`config.mk`:
```
export PLATFORM = ihp-sg13g2
export DESIGN_NAME = regfile_wr_arbiter
export DESIGN_NICKNAME = d
export VERILOG_FILES = /design/src/rtl/rf_pkg.sv /design/src/rtl/rf_skid1.sv /design/src/rtl/regfile_wr_arbiter.sv
export SDC_FILE = /design/constraint.sdc
export NUM_CORES = 1
export LEC_CHECK = 0
export ABC_AREA = 1
export BUFFER_PORTS_ARGS = -buffer_cell sg13g2_buf_2
export CORE_MARGIN = 18
export CORE_UTILIZATION = 55
export DETAILED_ROUTE_END_ITERATION = 10
export GPL_ROUTABILITY_DRIVEN = 1
export MAX_ROUTING_LAYER = Metal4
export PLACE_DENSITY = 0.94
export SETUP_SLACK_MARGIN = 0.2
export SLEW_MARGIN = 20
export SYNTH_ARGS = -nofsm -noshare
export SYNTH_HDL_FRONTEND = slang
export SYNTH_SLANG_ARGS = --single-unit
```
`constraint.sdc`:
```
create_clock -name clk -period 2.6 [get_ports clk]
set_clock_uncertainty 0.05 [all_clocks]
set_input_delay 0.13 -clock clk [delete_from_list [all_inputs] [get_ports clk]]
set_output_delay 0.13 -clock clk [all_outputs]
set_load 0.005 [all_outputs]
```
`src/rtl/rf_pkg.sv`:
```
// Shared types and constants for the register-file write-port arbiter.
package rf_pkg;

  localparam int REG_AW = 5;
  localparam int REG_DW = 32;

  typedef enum logic [1:0] {
    IDLE,
    WAIT,
    STALL
  } arb_state_t;

  typedef struct packed {
    logic              we;
    logic [REG_AW-1:0] addr;
    logic [REG_DW-1:0] data;
  } rf_wr_t;

  localparam rf_wr_t RF_WR_NONE = '0;

endpackage

```
`src/rtl/rf_skid1.sv`:
```
// One-entry capture/drain buffer for a pipeline write that collides with a forced debug slot.
module rf_skid1
  import rf_pkg::*;
(
  input  logic              clk,
  input  logic              rst_n,
  input  logic              push,
  input  logic              pop,
  input  logic [REG_AW-1:0] in_addr,
  input  logic [REG_DW-1:0] in_data,
  output logic              full,
  output logic [REG_AW-1:0] addr,
  output logic [REG_DW-1:0] data
);

  always_ff @(posedge clk or negedge rst_n) begin
    if (!rst_n) begin
      full <= 1'b0;
    end else if (push) begin
      full <= 1'b1;
    end else if (pop) begin
      full <= 1'b0;
    end
  end

  // NOTE: the payload has no reset; it is only ever read while full is set.
  always_ff @(posedge clk) begin
    if (push) begin
      addr <= in_addr;
      data <= in_data;
    end
  end

endmodule

```
`src/rtl/regfile_wr_arbiter.sv`:
```
// Shares the register-file write port between the WB stage and a debug channel,
// with a starvation counter that forces a one-cycle debug slot.
module regfile_wr_arbiter
  import rf_pkg::*;
#(
  parameter int STARVE_LIMIT = 8
) (
  input  logic              clk,
  input  logic              rst_n,
  input  logic              wb_we,
  input  logic [REG_AW-1:0] wb_addr,
  input  logic [REG_DW-1:0] wb_data,
  input  logic              dbg_valid,
  input  logic [REG_AW-1:0] dbg_addr,
  input  logic [REG_DW-1:0] dbg_data,
  output logic              dbg_ready,
  output logic              stall_req,
  output logic              rf_we,
  output logic [REG_AW-1:0] rf_addr,
  output logic [REG_DW-1:0] rf_data
);

  localparam logic [7:0] WCNT_LAST = 8'(STARVE_LIMIT - 1);

  arb_state_t        state, state_nxt;
  logic [7:0]        wcnt, wcnt_nxt;
  logic              stall_nxt;
  rf_wr_t            issue, rf_q;
  logic              wb_live;
  logic              skid_push, skid_pop, skid_full;
  logic [REG_AW-1:0] skid_addr;
  logic [REG_DW-1:0] skid_data;

  // Writes to x0 never reach the register file.
  assign wb_live = wb_we && (wb_addr != '0);

  rf_skid1 u_skid (
    .clk     (clk),
    .rst_n   (rst_n),
    .push    (skid_push),
    .pop     (skid_pop),
    .in_addr (wb_addr),
    .in_data (wb_data),
    .full    (skid_full),
    .addr    (skid_addr),
    .data    (skid_data)
  );

  // NOTE: every signal driven here gets a default first, so no latch is inferred.
  always_comb begin
    state_nxt = state;
    wcnt_nxt  = wcnt;
    stall_nxt = stall_req;
    issue     = RF_WR_NONE;
    dbg_ready = 1'b0;
    skid_push = 1'b0;
    skid_pop  = 1'b0;

    case (state)
      STALL: begin
        // Forced slot: the pipeline only sees stall_req next cycle, so a
        // WB write arriving now is parked in the skid buffer.
        dbg_ready = dbg_valid;
        skid_push = wb_live;
        state_nxt = IDLE;
        wcnt_nxt  = '0;
        stall_nxt = 1'b0;
      end
      default: begin
        if (skid_full) begin
          skid_pop = 1'b1;
          issue    = '{1'b1, skid_addr, skid_data};
        end else if (wb_live) begin
          issue = '{1'b1, wb_addr, wb_data};
        end else begin
          dbg_ready = 1'b1;
        end

        if (!dbg_valid || dbg_ready) begin
          state_nxt = IDLE;
          wcnt_nxt  = '0;
        end else if (state == IDLE) begin
          state_nxt = WAIT;
        end else if (wcnt == WCNT_LAST) begin
          state_nxt = STALL;
          stall_nxt = 1'b1;
        end else begin
          wcnt_nxt = wcnt + 8'd1;
        end
      end
    endcase

    if (dbg_valid && dbg_ready && (dbg_addr != '0)) begin
      issue = '{1'b1, dbg_addr, dbg_data};
    end
  end

  // NOTE: sequential state uses non-blocking assignments so all registers update together.
  always_ff @(posedge clk or negedge rst_n) begin
    if (!rst_n) begin
      state     <= IDLE;
      wcnt      <= '0;
      stall_req <= 1'b0;
      rf_q      <= RF_WR_NONE;
    end else begin
      state     <= state_nxt;
      wcnt      <= wcnt_nxt;
      stall_req <= stall_nxt;
      rf_q      <= issue;
    end
  end

  assign rf_we   = rf_q.we;
  assign rf_addr = rf_q.addr;
  assign rf_data = rf_q.data;

endmodule

```
==> results of run 1 <==
## state kept, by name (all words and copies together), names as in the netlist
register / count
rf_addr: 5
rf_data: 32
rf_we: 1
stall_req: 1
state: 2
u_skid.addr: 5
u_skid.data: 32
u_skid.full: 1
wcnt: 8
## cell usage in the layout (no fill, tap or decap), types with 2 or more instances in the layout
| master | n |
|---|---|
| buf_2 | 117 |
| dlygate4sd3_1 | 109 |
| dfrbpq_1 | 87 |
| inv_1 | 54 |
| nand2_1 | 37 |
| o21ai_1 | 37 |
| tiehi | 37 |
| mux2_1 | 36 |
| a22oi_1 | 35 |
| buf_1 | 31 |
| buf_8 | 16 |
| nor2_1 | 14 |
| a21oi_1 | 9 |
| nand3_1 | 8 |
| nand2_2 | 4 |
| nand4_1 | 4 |
| nor3_1 | 3 |
| nand2b_1 | 3 |
| nor2_2 | 2 |
| nor2b_2 | 2 |
| xnor2_1 | 2 |
## metal layers
| metal | vias to the layer above | global-route usage [%] | wire, um |
|---|---|---|---|
| Metal5 | - | - | 0 |
| Metal3 | 220 | 14.3 | 6380 |
| Metal4 | 0 | 1.15 | 1510 |
| Metal2 | 1717 | 33.7 | 10300 |
| Metal1 | 1810 | - | - |
## cell families (layout without fill, tap and decap cells)
kind of cell              count (synthesis)  in the layout  share of synthesized area [%]
buffers and inverters                    63            329                           6.57
muxes                                    36             36                           9.54
AOI/OAI and AO/OA                        81             81                           11.6
DFF                                      87             87                           62.3
other                                     1             37                          0.106
xor gates and xnor gates                  2              2                          0.424
and+or+nand+nor                          78             78                           9.46
## worst paths after layout
check                      startpoint          end  slack (ps)
min reg2reg                 stall_req    stall_req         240
max                        wb_addr[2]  rf_data[24]         460
min                         stall_req    stall_req         240
max in group asynchronous       rst_n   rf_data[8]        1440
min in group asynchronous       rst_n  rf_data[31]         370
max reg2reg                  state[1]  rf_data[24]         610
## timing repair
action,in CTS,in global routing
endpoints found under the setup margin,0,0
endpoints found under the hold margin,82,0
hold buffers,109,0
## worst max-delay path, cell delays in order
cell,delay [ps]
dlygate4sd3_1,350
buf_2,100
nor2_2,40
nand3_1,70
nand2_2,90
nor3_1,420
buf_1,290
buf_1,220
a22oi_1,130
o21ai_1,60
dlygate4sd3_1,390
## area by class of cell
class	instances	share of cell area, %
clock buffers	17	3.76
tie cells	37	2.58
clock inverters	9	0.470
flip-flops and latches	87	40.9
multi-input cells	197	20.4
inverters	46	2.42
repair buffers	257	29.4
## power breakdown
| group | internal (mW) | switching [mW] |
|---|---|---|
| Clock | 0.474 | 0.342 |
| Sequential | 1.85 | 0.0121 |
| Combinational | 0.175 | 0.114 |
## through the flow
step	power (mW)	worst slack (ps)	instance area (um^2)	util, %
floorplan	1.94	1570	7110	-
global placement	2.03	1090	8200	67.4
detailed placement	2.04	970	8200	67.4
CTS	2.96	581	10400	85.7
global route	3.05	383	10400	85.7
finish	2.97	463	10400	85.7
==> results.md, run 1 <==
- Post-CTS sizing: 0
- Root buf cell: buf_4
- Placer Congestion: 0.671
- Worst Path Required: 2770 ps
- Max Fclk: 0.468 GHz
- Die Y: 148 um
- Failing checks: fanout limit
- Placed Cells incl. Taps: 515
- Area share of the largest cell type after synthesis: 62.3%
- H-tree Lvls: 4
- Final nets: 721
- Status: finished, violations left
- Chip Width: 148 um
- Final Hold Viols: 0
- Post-synth top cells: dfrbpq_1, inv_1, nand2_1, o21ai_1, mux2_1
- Max-cap viol count: 0
- Die ar.: 0.0218 mm^2
- HP Class: register to register
- Hold slack: 241 ps
- Vias per cell: 5.76
- Synth top area cells: dfrbpq_1, mux2_1, a22oi_1
- Critical Path Sink Type: register
- Setup_tns: 0 ps
- Seq cells post-synth: 87
- Post-Syn Area per Cell: 19.7 um^2
- Setup CP Type: primary input to register
- CTS tree: done
- Most used DFF post-synth: dfrbpq_1
- CTS max path bufs: 2
- Register Area: 0.00426 mm^2
- Most common cell in the netlist: dfrbpq_1
- Startpoint Class: primary input
- Fraction of layout cells with a size suffix above 1: 22.2%
- Cell Count, Final, Fillers Out: 650
- Post-CTS setup repair buffer count: 0
- Global-route wire length before repair: 27.8 mm
- Fillers: 364
- Final slew viol count: 0
- Port Buffers: 117
- Antenna violations before repair: 0
- Pin count of the biggest net entering global routing: 17
- Wire length per cell: 28.0 um
- Sequential area share after synthesis: 62.3%
- Boundary pin count: 118
- Cell depth of the worst hold path: 2
- Crit path max fanout: 8
- Worst-Margin Slew: 518 ps
- Via count: 3747
- DRC: 0
- Synth unique cells: 23
- Synth Warn #: 1
- Tapcell count: 0
- Syn Inst Count: 348
- Area leader, netlist: dfrbpq_1
- Min Tclk post-route: 2140 ps
- Worst Path Arrival: 2300 ps
- Reg clk slew, reported paths: 40 ps
- DRT Pass-1 Iters: 5
- Clock sink total: 87
- Cell area after synthesis: 0.00685 mm^2
- Fin crit share: 82.2%
- Ant diodes: 0
- Area of the multi-input gates: 0.00213 mm^2
- LEAKAGE: 219 nW
- Dpl hpwl: 11.3 mm
- Clock latency on the worst-skew pair: 330 ps
- GRT Overall Usage: 16.2%
- RSZ-0062 raised after global routing: no
- Iter 0 DRT Violations: 420
- Final wirelength: 18.2 mm
- Placement Rows: 29
- Rel. slew slack: 79.3%
- GRT Residual Overflow: 0
- Power per cell area: 285 mW/mm^2
- Final setup fails: 0
- Area Overhead vs Synth: 52.1%
- R2R depth: 8
- Core area: 0.0122 mm^2
- Initial Util: 56.3%
- Antenna-violating nets left: 0
- Pins over their fanout limit: 1
- VDD IR max: 1.86 mV
- Total CTS buffers: 17
- Number of global-route vias before repair: 3733
Power figures use the tool's default switching activity.
==> inputs of run 2 (changes only) <==
--- a/config.mk
+++ b/config.mk
@@ -8,11 +8,11 @@
 export ABC_AREA = 1
 export BUFFER_PORTS_ARGS = -buffer_cell sg13g2_buf_2
 export CORE_MARGIN = 18
-export CORE_UTILIZATION = 55
+export CORE_UTILIZATION = 52
 export DETAILED_ROUTE_END_ITERATION = 10
 export GPL_ROUTABILITY_DRIVEN = 1
 export MAX_ROUTING_LAYER = Metal4
-export PLACE_DENSITY = 0.94
+export PLACE_DENSITY = 0.9
 export SETUP_SLACK_MARGIN = 0.2
 export SLEW_MARGIN = 20
 export SYNTH_ARGS = -nofsm -noshare
==> constraint.sdc (replaced) <==
create_clock -name clk -period 2.1 [get_ports clk]
set_clock_uncertainty 0.05 [all_clocks]
set_input_delay 0.105 -clock clk [delete_from_list [all_inputs] [get_ports clk]]
set_output_delay 0.105 -clock clk [all_outputs]
set_load 0.005 [all_outputs]
==> results.md, run 2 (synthesis gave the netlist of run 1 again) <==
- Number of global-route vias before repair: 3689
- WP buf/inv: 5
- Antenna-violating nets left: 0
- Final setup fails: 0
- Fin crit share: 84.8%
- Reg clk slew, reported paths: 40 ps
- Rel. slew slack: 82.0%
- Wire length per cell: 26.7 um
- Die ar.: 0.0227 mm^2
- Via count: 3679
- Power per cell area: 351 mW/mm^2
- Final wirelength: 17.5 mm
- Most frequent cells in the layout: buf_2, dlygate4sd3_1, dfrbpq_1
- Fillers: 442
- Failing checks: fanout limit
- Ant diodes: 0
- Max-cap viol count: 0
- Worst Path Arrival: 1950 ps
- Max Fclk: 0.562 GHz
- DRT Pass-1 Iters: 5
- Register Area: 0.00426 mm^2
- DRC: 0
- CP max-delay cell: dlygate4sd3_1
- Placer Congestion: 0.727
- VDD IR max: 5.80 mV
- Dpl hpwl: 11.1 mm
- Area Overhead vs Synth: 53.2%
- Antenna violations before repair: 0
- Pre-CTS setup slack: 662 ps
- Min Tclk post-route: 1780 ps
- Final slew viol count: 0
- Core area: 0.0130 mm^2
- LEAKAGE: 260 nW
- Fraction of layout cells with a size suffix above 1: 22.6%
- Placement Rows: 30
- GRT Overall Usage: 14.7%
- Placed Cells incl. Taps: 516
- Initial Util: 52.9%
- Max stage delay on crit path: 400 ps
- Total CTS buffers: 17
- Root buf cell: buf_4
- Clock sink total: 87
- H-tree Lvls: 4
- Iter 0 DRT Violations: 337
- RSZ-0062 raised after global routing: no
- Worst-Margin Slew: 450 ps
- Crit path max fanout: 7
- Boundary pin count: 118
- Critical Path Sink Type: register
- Setup CP Type: primary input to register
- CTS tree: done
- Most frequent CP cell: nand2_2
- Cell Count, Final, Fillers Out: 654
- Chip Width: 151 um
- Worst Path Required: 2270 ps
- Commonest non-fill, non-tap cell in the layout: buf_2
- Pins over their fanout limit: 1
- Clock latency on the worst-skew pair: 340 ps
- Die Y: 151 um
- Tapcell count: 0
- Final Hold Viols: 0
- Global-route wire length before repair: 26.5 mm
- Worst setup slack after layout: 320 ps
- GRT Residual Overflow: 0
- Vias per cell: 5.63
- Area of the multi-input gates: 0.00214 mm^2
- Final nets: 725
- Largest delay share family, worst path: buffers and inverters
- HP Class: register to register
- Port Buffers: 117
- Pin count of the biggest net entering global routing: 17
- CTS max path bufs: 2
- Status: finished, violations left
- Setup_tns: 0 ps
- PnR Total Power: 3.68 mW
- Startpoint Class: primary input
- Crit path cell chain: dlygate4sd3_1 -> buf_2 -> nor2_2 -> nand3_1 -> nand2_2 -> nand2_2 -> nand2_1 -> nand2_2 -> buf_2 -> buf_1 -> o21ai_1 -> dlygate4sd3_1
run 2: changes by cell type in the layout (fill, tap and decap cells not counted):
cell / before / now
buf_1: 31 / 30
buf_2: 117 / 119
dlygate4sd3_1: 109 / 112
nand2_1: 37 / 36
nand2_2: 4 / 5
nor3_1: 3 / 2
nor3_2: 1 / 2
run 2: layout make-up:
| class | instances | area share [%] |
|---|---|---|
| Sequential cell | 87 | 40.6 |
| Inverter | 46 | 2.40 |
| Clock buffer | 17 | 3.74 |
| Timing Repair Buffer | 261 | 29.8 |
| Multi-Input combinational cell | 197 | 20.4 |
| Clock inverter | 9 | 0.467 |
| Tie cell | 37 | 2.56 |
run 2: metrics by stage:
step | util, % | cell area (um^2) | hold slack (ps)
finish | 81.0 | 10500 | 246
floorplan | - | 7110 | 152
CTS | 80.5 | 10400 | -63.1
global route | 81.0 | 10500 | 266
detailed placement | 63.3 | 8210 | 233
global placement | 63.3 | 8210 | 233
run 2: worst paths after layout:
kind	from	to	slack, ps	cells past startpoint
setup / recovery	wb_addr[2]	rf_data[26]	320	12
hold / removal	stall_req	stall_req	250	2
setup reg to reg	state[1]	rf_data[26]	390	9
hold reg to reg	stall_req	stall_req	250	2
max in group asynchronous	rst_n	rf_data[13]	1010	5
min in group asynchronous	rst_n	rf_addr[3]	310	2
run 2: where the power goes:
group	internal [mW]	switching (mW)
clock	0.588	0.425
sequential	2.29	0.0145
combinational	0.222	0.138
run 2: what timing repair did:
item                                    4_1_cts  5_1_grt
hold endpoints to repair                     79        5
setup buffers                                 0        0
gates resized for setup                       0        3
hold buffers                                109        3
endpoints found under the setup margin        0       20
run 2: worst reg2reg max path, stage by stage, from the launching register on:
cell,delay (ps)
dfrbpq_1,180
inv_1,50
nor2_2,110
inv_1,130
nand2_1,110
nand2_2,130
buf_2,160
buf_1,140
o21ai_1,130
dlygate4sd3_1,400
run 2: metal layers:
metal   global-route usage (%)  up-vias  wire [um]
Metal5                       -        -          0
Metal4                   0.920        0       1310
Metal3                    13.0      182       6120
Metal2                    30.8     1679      10000
Metal1                       -     1818          -
